### src/rtl/id_stage_if.sv
// id_stage_if: handshake and bus bundle around the glorbcore decode stage.
//   slave  modport : seen by id_stage (consumes fetch/writeback, drives execute side)
//   master modport : seen by the surrounding pipeline / environment
// Signals:
//   in_valid, in_ready, instruction        fetch -> decode handshake
//   out_valid, out_ready, out_rf_we,
//   out_rs1_address, out_rd_address,
//   out_branch_taken                       decode -> execute handshake
//   branch_flag, flush                     execute feedback
//   wb_valid, wb_address                   writeback completion report
//   busy                                   scoreboard bitmap of pending writes
interface id_stage_if #(
  parameter int IW  = 8,
  parameter int RFW = 2
);
  localparam int NREG = 2**RFW;

  logic            in_valid;
  logic            in_ready;
  logic [IW-1:0]   instruction;
  logic            out_valid;
  logic            out_ready;
  logic            out_rf_we;
  logic [RFW-1:0]  out_rs1_address;
  logic [RFW-1:0]  out_rd_address;
  logic            out_branch_taken;
  logic            branch_flag;
  logic            flush;
  logic            wb_valid;
  logic [RFW-1:0]  wb_address;
  logic [NREG-1:0] busy;

  modport slave (
    input  in_valid, instruction, out_ready, branch_flag, flush, wb_valid, wb_address,
    output in_ready, out_valid, out_rf_we, out_rs1_address, out_rd_address,
           out_branch_taken, busy
  );

  modport master (
    output in_valid, instruction, out_ready, branch_flag, flush, wb_valid, wb_address,
    input  in_ready, out_valid, out_rf_we, out_rs1_address, out_rd_address,
           out_branch_taken, busy
  );
endinterface

### src/rtl/id_stage.sv
// id_stage: registered, handshaked instruction-decode stage.
//   Decodes rs1/rd/type from the incoming word, holds the result in an output
//   register with valid/ready flow control, resolves conditional branches and
//   supports flush. With ID_SCOREBOARD_EN defined, a register scoreboard stalls
//   RAW/WAW hazards; otherwise busy is tied low and writeback is ignored.
// Ports:
//   clk  clock
//   rst  synchronous active-high reset
//   bus  id_stage_if.slave (fetch, execute, writeback and busy signals)
// Configuration macro: ID_SCOREBOARD_EN
module id_stage #(
  parameter int IW  = 8,
  parameter int RFW = 2
) (
  input logic        clk,
  input logic        rst,
  id_stage_if.slave  bus
);
  localparam int NREG = 2**RFW;

  logic [RFW-1:0] dec_rs1;
  logic [RFW-1:0] dec_rd;
  logic           dec_b_type;
  logic           dec_rf_we;
  logic           dec_taken;
  logic           hazard;
  logic           accept;
  logic           issue;

  logic           out_valid_q, out_valid_d;
  logic           out_rf_we_q, out_rf_we_d;
  logic [RFW-1:0] out_rs1_q, out_rs1_d;
  logic [RFW-1:0] out_rd_q, out_rd_d;
  logic           out_taken_q, out_taken_d;

  assign dec_rs1    = bus.instruction[IW-1 -: RFW];
  assign dec_rd     = bus.instruction[IW-1-RFW -: RFW];
  assign dec_b_type = bus.instruction[0];
  assign dec_rf_we  = !dec_b_type && (dec_rd != '0);
  assign dec_taken  = dec_b_type && (!bus.instruction[1] || bus.branch_flag);

  assign issue  = out_valid_q && bus.out_ready && !bus.flush;

`ifdef ID_SCOREBOARD_EN
  logic [NREG-1:0] busy_q, busy_d;

  // busy_q is registered, so a writeback clear only unblocks the cycle after.
  // A held writer that is issuing this cycle still blocks its dependants.
  always_comb begin
    hazard = 1'b0;
    if (dec_rs1 != '0 && busy_q[dec_rs1])
      hazard = 1'b1;
    if (dec_rf_we && busy_q[dec_rd])
      hazard = 1'b1;
    if (out_valid_q && out_rf_we_q &&
        ((dec_rs1 != '0 && out_rd_q == dec_rs1) || (dec_rf_we && out_rd_q == dec_rd)))
      hazard = 1'b1;
  end

  // Clear first, then set, so an issue to the same register wins.
  always_comb begin
    busy_d = busy_q;
    if (bus.wb_valid && bus.wb_address != '0)
      busy_d[bus.wb_address] = 1'b0;
    if (issue && out_rf_we_q)
      busy_d[out_rd_q] = 1'b1;
    busy_d[0] = 1'b0;
  end

  always_ff @(posedge clk) begin
    if (rst) busy_q <= '0;
    else     busy_q <= busy_d;
  end

  assign bus.busy = busy_q;
`else
  logic unused_wb;
  assign unused_wb = bus.wb_valid ^ (^bus.wb_address);
  assign hazard    = 1'b0;
  assign bus.busy  = '0;
`endif

  assign bus.in_ready = !rst && !bus.flush && !hazard && (!out_valid_q || bus.out_ready);
  assign accept       = bus.in_valid && bus.in_ready;

  // Held fields only change on accept; a plain issue or flush drops valid only.
  always_comb begin
    out_valid_d = out_valid_q;
    out_rf_we_d = out_rf_we_q;
    out_rs1_d   = out_rs1_q;
    out_rd_d    = out_rd_q;
    out_taken_d = out_taken_q;
    if (accept) begin
      out_valid_d = 1'b1;
      out_rf_we_d = dec_rf_we;
      out_rs1_d   = dec_rs1;
      out_rd_d    = dec_rd;
      out_taken_d = dec_taken;
    end else if (out_valid_q && (bus.out_ready || bus.flush)) begin
      out_valid_d = 1'b0;
    end
  end

  always_ff @(posedge clk) begin
    if (rst) begin
      out_valid_q <= 1'b0;
      out_rf_we_q <= 1'b0;
      out_rs1_q   <= '0;
      out_rd_q    <= '0;
      out_taken_q <= 1'b0;
    end else begin
      out_valid_q <= out_valid_d;
      out_rf_we_q <= out_rf_we_d;
      out_rs1_q   <= out_rs1_d;
      out_rd_q    <= out_rd_d;
      out_taken_q <= out_taken_d;
    end
  end

  assign bus.out_valid        = out_valid_q;
  assign bus.out_rf_we        = out_rf_we_q;
  assign bus.out_rs1_address  = out_rs1_q;
  assign bus.out_rd_address   = out_rd_q;
  assign bus.out_branch_taken = out_taken_q;
endmodule

### src/flat_wrapper.sv
// flat-port wrapper written by rule: the top's interface ports become plain ports
module id_stage_flat 
#(
  parameter int IW  = 8,
  parameter int RFW = 2
)
  (clk, rst, bus_in_valid, bus_instruction, bus_out_ready, bus_branch_flag, bus_flush, bus_wb_valid, bus_wb_address, bus_in_ready, bus_out_valid, bus_out_rf_we, bus_out_rs1_address, bus_out_rd_address, bus_out_branch_taken, bus_busy);
  id_stage_if #(.IW(IW), .RFW(RFW)) bus_i ();
  input logic clk;
  input logic rst;
  input wire logic [$bits(bus_i.in_valid)-1:0] bus_in_valid;
  input wire logic [$bits(bus_i.instruction)-1:0] bus_instruction;
  input wire logic [$bits(bus_i.out_ready)-1:0] bus_out_ready;
  input wire logic [$bits(bus_i.branch_flag)-1:0] bus_branch_flag;
  input wire logic [$bits(bus_i.flush)-1:0] bus_flush;
  input wire logic [$bits(bus_i.wb_valid)-1:0] bus_wb_valid;
  input wire logic [$bits(bus_i.wb_address)-1:0] bus_wb_address;
  output wire logic [$bits(bus_i.in_ready)-1:0] bus_in_ready;
  output wire logic [$bits(bus_i.out_valid)-1:0] bus_out_valid;
  output wire logic [$bits(bus_i.out_rf_we)-1:0] bus_out_rf_we;
  output wire logic [$bits(bus_i.out_rs1_address)-1:0] bus_out_rs1_address;
  output wire logic [$bits(bus_i.out_rd_address)-1:0] bus_out_rd_address;
  output wire logic [$bits(bus_i.out_branch_taken)-1:0] bus_out_branch_taken;
  output wire logic [$bits(bus_i.busy)-1:0] bus_busy;
  assign bus_i.in_valid = bus_in_valid;
  assign bus_i.instruction = bus_instruction;
  assign bus_i.out_ready = bus_out_ready;
  assign bus_i.branch_flag = bus_branch_flag;
  assign bus_i.flush = bus_flush;
  assign bus_i.wb_valid = bus_wb_valid;
  assign bus_i.wb_address = bus_wb_address;
  assign bus_in_ready = bus_i.in_ready;
  assign bus_out_valid = bus_i.out_valid;
  assign bus_out_rf_we = bus_i.out_rf_we;
  assign bus_out_rs1_address = bus_i.out_rs1_address;
  assign bus_out_rd_address = bus_i.out_rd_address;
  assign bus_out_branch_taken = bus_i.out_branch_taken;
  assign bus_busy = bus_i.busy;
  id_stage #(.IW(IW), .RFW(RFW)) u_core (.clk(clk), .rst(rst), .bus(bus_i));
endmodule
### config.mk
export PLATFORM = ihp-sg13g2
export DESIGN_NAME = id_stage_flat
export DESIGN_NICKNAME = d
export VERILOG_FILES = /design/src/rtl/id_stage_if.sv /design/src/rtl/id_stage.sv /design/src/flat_wrapper.sv
export SDC_FILE = /design/constraint.sdc
export NUM_CORES = 1
export LEC_CHECK = 0
export BUFFER_PORTS_ARGS = -buffer_cell sg13g2_buf_2
export CAP_MARGIN = 20
export CORE_AREA = 18 18 81 84
export CTS_CLUSTER_DIAMETER = 60
export DETAILED_ROUTE_END_ITERATION = 10
export DIE_AREA = 0 0 99 102
export PLACE_DENSITY = 0.41
export SETUP_SLACK_MARGIN = 0.4
export SLEW_MARGIN = 40
export SYNTH_ARGS = -nofsm -noshare
export SYNTH_HDL_FRONTEND = slang
export SYNTH_SLANG_ARGS = --single-unit
### constraint.sdc
create_clock -name clk -period 0.8 [get_ports clk]
set_input_delay 0.08 -clock clk [delete_from_list [all_inputs] [get_ports clk]]
set_output_delay 0.08 -clock clk [all_outputs]
set_load 0.005 [all_outputs]
==> Word-level counts from Yosys, hierarchy flattened <==
Cells that the tools add are included.
{ "op_classes": {"addsub": 0, "n_mul": 0, "n_div": 0, "order_cmp": 0, "n_eq_ne": 0, "shift": 0, "muxes": 2, "bitwise_logic": 0, "reduce_logical": 16} }
{ "op_table": {"columns": ["cell", "n"], "rows": [
  ["$logic_and A1 B1 Y1", 6],
  ["$logic_not A1 Y1", 5],
  ["$reduce_bool A2 Y1", 2],
  ["$logic_or A1 B1 Y1", 3],
  ["$mux W1", 2]
]} }
{ "totals": {"ff_bits": 7, "latchBits": 0, "ramBits": 0, "rom_bits": 0, "input_bits": 17, "elab_cells": 23, "memories": 0} }

==> Logic depth before layout (Yosys ltp) <==
Gate-level depths: netlist of run 1.
{ "depth": {"depth_word": 5, "ltp_mapped": 4, "depth_no_buf": 3} }

==> Worst setup path after synthesis of run 1 <==
Ideal clock, no wire load.
{ "synth_path": {"kind": "register -> register", "startpoint": "reg u_core.out_valid_q (netlist: u_core.bus.out_valid)", "endpoint": "reg u_core.out_taken_q (netlist: u_core.bus.out_branch_taken)", "setup_time_ns": 0.122, "arrival_time_ns": 0.612, "path_slack_ns": 0.066, "stages_incl_launch_ff": 5, "period_less_slack_ns": 0.734, "cell_sequence": "dfrbpq_1 > nor2b_2 > nand3b_1 > buf_4 > mux2_1"} }
{ "synth_between": {"elab_chain_cells": 4} }
{ "synth_rtl": {"columns": ["element", "line_no", "text"], "rows": [
  ["from (decl)", "id_stage.sv:30", "logic out_valid_q, out_valid_d;"],
  ["from (signal assigned)", "id_stage.sv:112", "out_valid_q <= out_valid_d;"],
  ["$logic_not A1 Y1", "id_stage.sv:83", "assign bus.in_ready = !rst && !bus.flush && !hazard && (!out_valid_q || bus.out_ready);"],
  ["$logic_or A1 B1 Y1", "id_stage.sv:83", null],
  ["$logic_and A1 B1 Y1", "id_stage.sv:83", null],
  ["$logic_and A1 B1 Y1", "id_stage.sv:84", "assign accept = bus.in_valid && bus.in_ready;"],
  ["to (signal assigned)", "id_stage.sv:116", "out_taken_q <= out_taken_d;"],
  ["to (decl)", "id_stage.sv:34", "logic out_taken_q, out_taken_d;"]
]} }
No other way between the ends.
A chain may end at the register's enable or synchronous reset.

==> Worst setup path after layout of run 1 <==
{ "layout_path": {"startpoint": "reg u_core.out_valid_q (netlist: u_core.bus.out_valid)", "endpoint": "reg u_core.out_rd_q[1] (netlist: u_core.bus.out_rd_address[1])"} }
{ "layout_between": {"elab_chain_cells": 4} }
{ "layout_rtl": {"columns": ["element", "line_no", "text"], "rows": [
  ["$logic_not A1 Y1", "id_stage.sv:83", null],
  ["$logic_or A1 B1 Y1", "id_stage.sv:83", null],
  ["$logic_and A1 B1 Y1", "id_stage.sv:83", null],
  ["$logic_and A1 B1 Y1", "id_stage.sv:84", null],
  ["to (signal assigned)", "id_stage.sv:115", "out_rd_q <= out_rd_d;"],
  ["to (decl)", "id_stage.sv:33", "logic [RFW-1:0] out_rd_q, out_rd_d;"]
]} }
No other way between the ends.

==> results of run 1 <==
-- cell usage in the layout, fill, tap and decap left out, types with 3 or more instances in the layout --
cell / count
buf_2: 22
nor2b_1: 8
tiehi: 7
mux2_1: 6
buf_1: 6
dfrbpq_1: 6
tielo: 4
nor2_1: 3
-- worst paths after layout --
| check | start | endpoint | slack, ps |
|---|---|---|---|
| setup / recovery | u_core.bus.out_valid | u_core.bus.out_rd_address[1] | 60 |
| hold / removal | bus_instruction[7] | u_core.bus.out_rs1_address[1] | 120 |
| setup reg to reg | u_core.bus.out_valid | u_core.bus.out_rd_address[1] | 60 |
| hold reg to reg | u_core.bus.out_rs1_address[0] | u_core.bus.out_rs1_address[0] | 390 |
-- flip-flops by register name, summed over array words and instances (netlist names) --
signal                       count
u_core.bus.out_branch_taken      1
u_core.bus.out_rd_address        2
u_core.bus.out_rf_we             1
u_core.bus.out_rs1_address       2
u_core.bus.out_valid             1
-- critical path, stage by stage (launching register included) --
cell and delay, ps:
dfrbpq_1 180, nor2b_2 100, nand3b_1 80, buf_4 110
mux2_1 160
-- metal layers --
metal	wire length [um]	global-route usage, %	part of all wire, %	vias up
Metal1	-	-	-	171
Metal2	602	4.18	43	109
Metal3	807	4.31	57	0
Metal4	0	0	0	0
Metal5	0	0	0	-
-- per-stage QoR --
step           util [%]  setup TNS [ps]  std cells
3_3_place_gp       22.0            -532         63
4_1_cts            23.5               0         70
2_1_floorplan         -               0         45
5_1_grt            23.6               0         70
3_5_place_dp       22.0            -582         63
6_report           23.6               0         70
-- cell families (layout without fill, tap and decap cells) --
logic type | after synthesis | after routing | share of synthesized area, %
buffers and inverters | 5 | 30 | 6.61
and+or+nand+nor | 16 | 16 | 22.6
DFF | 7 | 7 | 52.1
muxes | 6 | 6 | 16.5
other | 2 | 11 | 2.20
-- cell type report --
| class | count | area, um^2 | share of cell area (%) |
|---|---|---|---|
| timing repair buffer | 26 | 230 | 24.4 |
| tie | 11 | 79.8 | 8.45 |
| clock inverter | 1 | 5.44 | 0.576 |
| sequential | 7 | 345 | 36.5 |
| multi-input combinational | 22 | 258 | 27.3 |
| clock buffer | 3 | 27.2 | 2.88 |
-- power groups by stage --
stage / registers (mW) / clock network (mW) / logic (mW)
final: 0.499 / 0.156 / 0.0833
after global routing: 0.500 / 0.183 / 0.0938
after CTS: 0.498 / 0.167 / 0.0844
after detailed placement: 0.505 / 0 / 0.0810
after global placement: 0.504 / 0 / 0.0807
after floorplan: 0.504 / 0 / 0.0418
-- repair_timing --
action | in CTS | in global routing
setup endpoints to repair | 15 | 15
setup buffers | 3 | 0
pin swaps | 1 | 0
cloned | 0 | 0
resized for setup | 0 | 1
==> flow_metrics.py, run 1 <==
metrics = {
    "sta": {
        "fmax_mhz": 1350,
        "hold_ws_ps": 120,
        "final_max_slew_viol_count": 0,
        "slew_headroom_pct": 95.7,
        "rsz0062_at_grt": "yes",
        "hold_viol": 0,
        "finalCritPeriodShare_pct": 92.4,
        "fin_worst_skew_ps": 0.187,
        "fanout_violations": 0,
        "setup_violations": 0,
        "tightest_slew_ps": 107,
        "period_needed_ps": 739,
        "layout_setup_ws_ps": 60.6,
    },
    "worst_setup_path": {
        "rr_worst_depth": 4,
        "cp-start-kind": "flip-flop",
        "arrival_ps": 780,
        "worst_setup_path_end_kind": "flip-flop",
        "crit_type": "reg2reg",
        "cp_max_fo": 6,
        "required_ps": 840,
    },
    "yosys": {
        "synth_top_area_share_pct": 52.1,
        "synth_seq_cells": 7,
        "syn_area_um2": 659,
        "synth_area_leaders": "dfrbpq_1 52%, mux2_1 17%, nor2b_1 11%",
        "synthCells": 36,
        "post-synth-top-count-cell": "nor2b_1",
        "synthTopCellsByCount": "8 x nor2b_1, 7 x dfrbpq_1, 6 x mux2_1",
        "ys_types": 13,
        "yosys_warnings": 1,
        "ys.flop_type": "dfrbpq_1",
        "synth.avg_cell_area_um2": 18.3,
        "synth_seq_area_share_pct": 52.1,
        "yosysTopAreaCell": "dfrbpq_1",
    },
    "pwr": {
        "netSwitchingPower_uw": 114,
        "p_comb_share_pct": 11.3,
        "sequentialPowerShare_pct": 67.6,
        "power.internal_uw": 624,
        "swShare_pct": 15.4,
        "p_leak_nw": 193,
        "p_per_area_nw_per_um2": 781,
        "p_total_uw": 738,
        "clkPwrFrac_pct": 21.1,
        "vdd_drop_max_v": 0.00387,
    },
    "finish": {
        "nets": 88,
        "stdcell_area_um2": 945,
        "nFillCells": 292,
        "diodes": 0,
        "area_delta_synth_final_pct": 43.5,
        "drive_gt1_share_pct": 37.1,
    },
    "global_routing": {
        "grt_pass1_wl_mm": 2.13,
        "antenna_found_initial": 0,
        "overflow": 0,
        "grt_usage_pct": 2.14,
        "grt_pass1_vias": 330,
        "grt_max_degree": 7,
    },
    "clock_tree": {
        "cts-htree-levels": 1,
        "clockRootBuffer": "buf_2",
        "clk_pin_slew_ps": 40,
        "clkLatencyLatePin_ps": 150,
        "cts_buffer_depth": 2,
        "ctsHoldBuffers": 0,
        "numClockSinks": 7,
        "cts_tree": "done",
        "cts_buffers": 3,
    },
    "worst_hold_path": {
        "min_path_type": "in2reg",
        "hold_depth": 2,
    },
    "die": {
        "fp.dieH_um": 102,
        "start_util_pct": 16.4,
        "coreArea_um2": 4010,
        "ioPinCount": 29,
        "fp-row-count": 17,
        "dieWidth_um": 99,
        "nWellTaps": 0,
        "fp.dieArea_um2": 10100,
    },
    "drt": {
        "vias": 280,
        "wl_mm": 1.41,
        "drt_iter0_drc": 4,
        "drt-pass1-iter-count": 4,
        "wl_per_cell_um": 20.1,
        "ant_nets": 0,
        "route.detailed.drc": 0,
        "vias_per_cell": 4.00,
    },
    "place": {
        "gp_congestion": 0.489,
        "port_buffers": 19,
        "pre_cts_ws_ps": -98.0,
        "placed_area_um2": 882,
    },
    "status": {
        "outcome": "complete, no violations",
    },
    "flow_run": {
        "cap_violations": 0,
    },
}
(Power assumes the default switching activity.)
==> run 2: changes to the inputs <==
CTS_BUF_LIST = sg13g2_buf_4   (was unset)
HOLD_SLACK_MARGIN = 0.06   (was unset)
==> flow_metrics.py, run 2 (same netlist as run 1, synthesis figures left out) <==
metrics = {
    "global_routing": {
        "overflow": 0,
        "grt_pass1_wl_mm": 2.13,
        "grt_usage_pct": 2.14,
        "grt_pass1_vias": 330,
        "antenna_found_initial": 0,
        "grt_max_degree": 7,
    },
    "die": {
        "start_util_pct": 16.4,
        "nWellTaps": 0,
        "fp-row-count": 17,
        "coreArea_um2": 4010,
        "fp.dieH_um": 102,
        "dieWidth_um": 99,
        "ioPinCount": 29,
        "fp.dieArea_um2": 10100,
    },
    "finish": {
        "layout.area.seq_um2": 345,
        "diodes": 0,
        "final_cell_mix": "19 x buf_2, 8 x nor2b_1, 7 x tiehi",
        "multiInputGateArea_um2": 258,
        "nets": 88,
        "fin_util_pct": 24.0,
        "fin_cells": 70,
        "nFillCells": 292,
        "final_common_cell": "buf_2",
        "drive_gt1_share_pct": 37.1,
        "area_delta_synth_final_pct": 46.0,
    },
    "clock_tree": {
        "cts_tree": "done",
        "numClockSinks": 7,
        "cts_buffers": 3,
        "cts-htree-levels": 1,
        "clk_pin_slew_ps": 30,
        "cts_buffer_depth": 2,
        "clockRootBuffer": "buf_4",
        "clkLatencyLatePin_ps": 160,
    },
    "sta": {
        "layout_setup_ws_ps": 63.2,
        "tightest_slew_ps": 107,
        "slew_headroom_pct": 95.7,
        "fmax_mhz": 1360,
        "setup_violations": 0,
        "finalCritPeriodShare_pct": 92.1,
        "period_needed_ps": 737,
        "hold_viol": 0,
        "final_max_slew_viol_count": 0,
        "fin_worst_skew_ps": 0.290,
        "rsz0062_at_grt": "yes",
        "fanout_violations": 0,
    },
    "pwr": {
        "sequentialPowerShare_pct": 62.1,
        "clkPwrFrac_pct": 27.6,
        "swShare_pct": 14.6,
        "vdd_drop_max_v": 0.00388,
        "netSwitchingPower_uw": 117,
        "p_comb_share_pct": 10.3,
        "p_per_area_nw_per_um2": 838,
        "p_leak_nw": 192,
        "power.internal_uw": 688,
        "p_total_uw": 806,
    },
    "worst_setup_path": {
        "cp-startpoint": "u_core.bus.out_valid",
        "crit_type": "reg2reg",
        "crit_slowest_cell": "dfrbpq_1",
        "r2r-end": "u_core.bus.out_rd_address[1]",
        "cp_slowest_stage_delay_ps": 180,
        "arrival_ps": 780,
        "rr_worst_depth": 4,
        "cp_max_fo": 6,
        "regToRegSetupSlack_ps": 60,
        "worst_setup_path_end_kind": "flip-flop",
        "worstReg2RegStart": "u_core.bus.out_valid",
        "cp-start-kind": "flip-flop",
        "path_cells": "nor2b_2 -> nand3b_1 -> buf_4 -> mux2_1",
        "required_ps": 850,
    },
    "place": {
        "pre_cts_ws_ps": -98.0,
        "gp_congestion": 0.489,
        "dpl.cell_count": 63,
        "port_buffers": 19,
    },
    "drt": {
        "drt-pass1-iter-count": 4,
        "vias_per_cell": 4.09,
        "drt_iter0_drc": 5,
        "wl_per_cell_um": 20.1,
        "ant_nets": 0,
        "wl_mm": 1.40,
        "route.detailed.drc": 0,
        "vias": 286,
    },
    "worst_hold_path": {
        "hold_depth": 2,
        "min_to": "u_core.bus.out_rs1_address[1]",
        "holdCritStartpoint": "bus_instruction[7]",
        "min_path_type": "in2reg",
    },
    "flow_run": {
        "cap_violations": 0,
    },
    "status": {
        "outcome": "complete, no violations",
    },
}
## run 2: through the flow
step                      cell area, um^2  setup TNS, ps  hold slack, ps
after floorplan                       724              0             195
after global placement                882           -532             278
after detailed placement              882           -582             275
after CTS                             960              0             105
after global routing                  962              0             104
final                                 962              0             110
## run 2: worst max path at each step
stage | end | slack (ps) | cells past startpoint
final | u_core.bus.out_rd_address[1] | 60 | 4
after global routing | u_core.bus.out_rd_address[1] | 10 | 4
after CTS | u_core.bus.out_rd_address[1] | 50 | 4
after detailed placement | u_core.bus.out_branch_taken | -100 | 3
after global placement | u_core.bus.out_rf_we | -90 | 3
after floorplan | u_core.bus.out_branch_taken | 70 | 4
## run 2: worst max-delay path: cells and delay by family, from the launching register on
| kind | cells | cell delay, ps |
|---|---|---|
| multiplexers | 1 | 160 |
| flip-flops | 1 | 180 |
| buffers and inverters | 1 | 110 |
| AND/OR/NAND/NOR | 2 | 180 |
## run 2: per-layer routing
metal	up-vias	track usage, %	wire, um
Metal5	-	0	0
Metal2	110	4.18	585
Metal3	3	4.31	808
Metal1	173	-	-
Metal4	0	0	11
## run 2: timing repair
item,CTS,global route
pin swaps,1,0
hold endpoints to repair,0,0
endpoints found under the setup margin,15,15
hold buffers,0,0
setup buffers,3,0
gates resized for setup,0,1
## run 2: layout make-up
class                           instances  share of cell area, %
Multi-Input combinational cell         22                   26.8
Clock buffer                            3                   4.53
Sequential cell                         7                   35.8
Clock inverter                          1                  0.566
Tie cell                               11                   8.30
Timing Repair Buffer                   26                   24.0
## run 2: power by group through the flow
stage                     registers (mW)  logic [mW]  clock network [mW]
after floorplan                    0.504      0.0418                   0
after global placement             0.504      0.0807                   0
after detailed placement           0.505      0.0810                   0
after CTS                          0.500      0.0844               0.234
after global routing               0.502      0.0938               0.250
final                              0.500      0.0833               0.222
==> run 3: changes to the inputs <==
CTS_CLUSTER_DIAMETER = unset   (was 60)
REMOVE_ABC_BUFFERS = 1   (was unset)
==> flow_metrics.py, run 3 (same netlist as run 1, synthesis figures left out) <==
metrics = {
    "status": {
        "outcome": "complete, no violations",
    },
    "clock_tree": {
        "clockRootBuffer": "buf_4",
        "cts_tree": "done",
        "clkLatencyLatePin_ps": 160,
        "numClockSinks": 7,
        "clk_pin_slew_ps": 30,
        "ctsHoldBuffers": 0,
        "cts-htree-levels": 1,
        "cts_buffers": 3,
        "cts_buffer_depth": 2,
    },
    "finish": {
        "diodes": 0,
        "final_cell_mix": "19 x buf_2, 8 x nor2b_1, 7 x tiehi",
        "stdcell_area_um2": 958,
        "nets": 87,
        "final_common_cell": "buf_2",
        "area_delta_synth_final_pct": 45.5,
        "drive_gt1_share_pct": 40.6,
        "fin_cells": 69,
    },
    "flow_run": {
        "cap_violations": 0,
    },
    "global_routing": {
        "antenna_found_initial": 0,
        "overflow": 0,
        "grt_pass1_wl_mm": 2.17,
        "grt_max_degree": 7,
        "grt_pass1_vias": 335,
        "grt_usage_pct": 2.13,
    },
    "worst_setup_path": {
        "cp-start-kind": "flip-flop",
        "crit_slowest_cell": "dfrbpq_1",
        "arrival_ps": 800,
        "crit_end": "u_core.bus.out_rd_address[0]",
        "cp-startpoint": "u_core.bus.out_valid",
        "regToRegSetupSlack_ps": 50,
        "path_cells": "nor2b_2 -> nand3b_1 -> buf_4 -> mux2_1",
        "r2r-end": "u_core.bus.out_rd_address[0]",
        "cp_slowest_stage_delay_ps": 180,
        "rr_worst_depth": 4,
        "worst_setup_path_end_kind": "flip-flop",
        "crit_type": "reg2reg",
        "required_ps": 840,
        "worstReg2RegStart": "u_core.bus.out_valid",
        "cp_max_fo": 6,
    },
    "drt": {
        "ant_nets": 0,
        "route.detailed.drc": 0,
        "vias_per_cell": 3.83,
        "drt_iter0_drc": 25,
        "wl_per_cell_um": 20.3,
        "drt-pass1-iter-count": 3,
        "vias": 264,
        "wl_mm": 1.40,
    },
    "die": {
        "start_util_pct": 16.4,
        "ioPinCount": 29,
        "nWellTaps": 0,
        "dieWidth_um": 99,
        "fp-row-count": 17,
        "fp.dieArea_um2": 10100,
        "fp.dieH_um": 102,
        "coreArea_um2": 4010,
    },
    "pwr": {
        "p_total_uw": 807,
        "p_per_area_nw_per_um2": 843,
        "p_leak_nw": 191,
        "vdd_drop_max_v": 0.00264,
    },
    "place": {
        "place_hpwl_mm": 1.20,
        "dpl.cell_count": 62,
        "port_buffers": 19,
        "placed_area_um2": 875,
        "gp_congestion": 0.489,
    },
    "sta": {
        "tightest_slew_ps": 109,
        "fin_worst_skew_ps": 1.65,
        "rsz0062_at_grt": "yes",
        "finalCritPeriodShare_pct": 94.0,
        "setup_violations": 0,
        "fanout_violations": 0,
        "period_needed_ps": 752,
        "final_max_slew_viol_count": 0,
        "fmax_mhz": 1330,
        "slew_headroom_pct": 95.6,
        "hold_viol": 0,
    },
    "worst_hold_path": {
        "min_path_type": "in2reg",
    },
}
-- run 3: cell count changes in the layout (fill, tap and decap cells not counted), sizes merged --
cell and delta:
buf -1
-- run 3: how the worst min path moves through the flow --
stage / endpoint / start / cells past startpoint
after floorplan: u_core.bus.out_valid / bus_in_valid / 2
after global placement: u_core.bus.out_valid / bus_in_valid / 3
after detailed placement: u_core.bus.out_valid / bus_in_valid / 3
after CTS: u_core.bus.out_valid / bus_in_valid / 3
after global routing: u_core.bus.out_rs1_address[0] / bus_instruction[6] / 2
final: u_core.bus.out_valid / bus_in_valid / 3
-- run 3: repair_timing --
action | CTS | global route
endpoints found under the setup margin | 15 | 15
setup buffers | 3 | 0
gates resized for setup | 0 | 3
gates cloned | 0 | 0
pin swaps | 1 | 0
-- run 3: cell type report --
type / instances / area (um^2)
multi-input cells: 22 / 258
tie cells: 11 / 79.8
clock inverters: 1 / 5.44
flip-flops and latches: 7 / 348
fillers: 297 / 3050
clock buffers: 3 / 43.5
repair buffers: 25 / 223
-- run 3: through the flow --
stage	util (%)	hold slack [ps]	setup TNS [ps]	setup slack, ps
after global placement	21.8	274	-540	-95.6
final	23.9	99.6	0	48.0
after global routing	23.9	107	-89.8	-19.7
after detailed placement	21.8	275	-603	-107
after CTS	23.8	96.4	0	39.1
after floorplan	-	195	-75.9	-12.6
-- run 3: power breakdown --
group	switching [mW]	internal [mW]	total [mW]
Clock	0.0819	0.141	0.223
Sequential	0.00458	0.497	0.502
Combinational	0.0315	0.0512	0.0827
-- run 3: critical path, delay by kind of cell, from the launching register on --
family | cells | cell delay, ps
buffers and inverters | 1 | 110
muxes | 1 | 160
and+or+nand+nor | 2 | 180
DFF | 1 | 180
-- run 3: metal layers --
layer	track usage (%)	vias to the layer above	wire length, um
Metal1	-	171	-
Metal2	4.84	93	767
Metal3	3.75	0	633
Metal4	0	0	0
Metal5	0	-	0
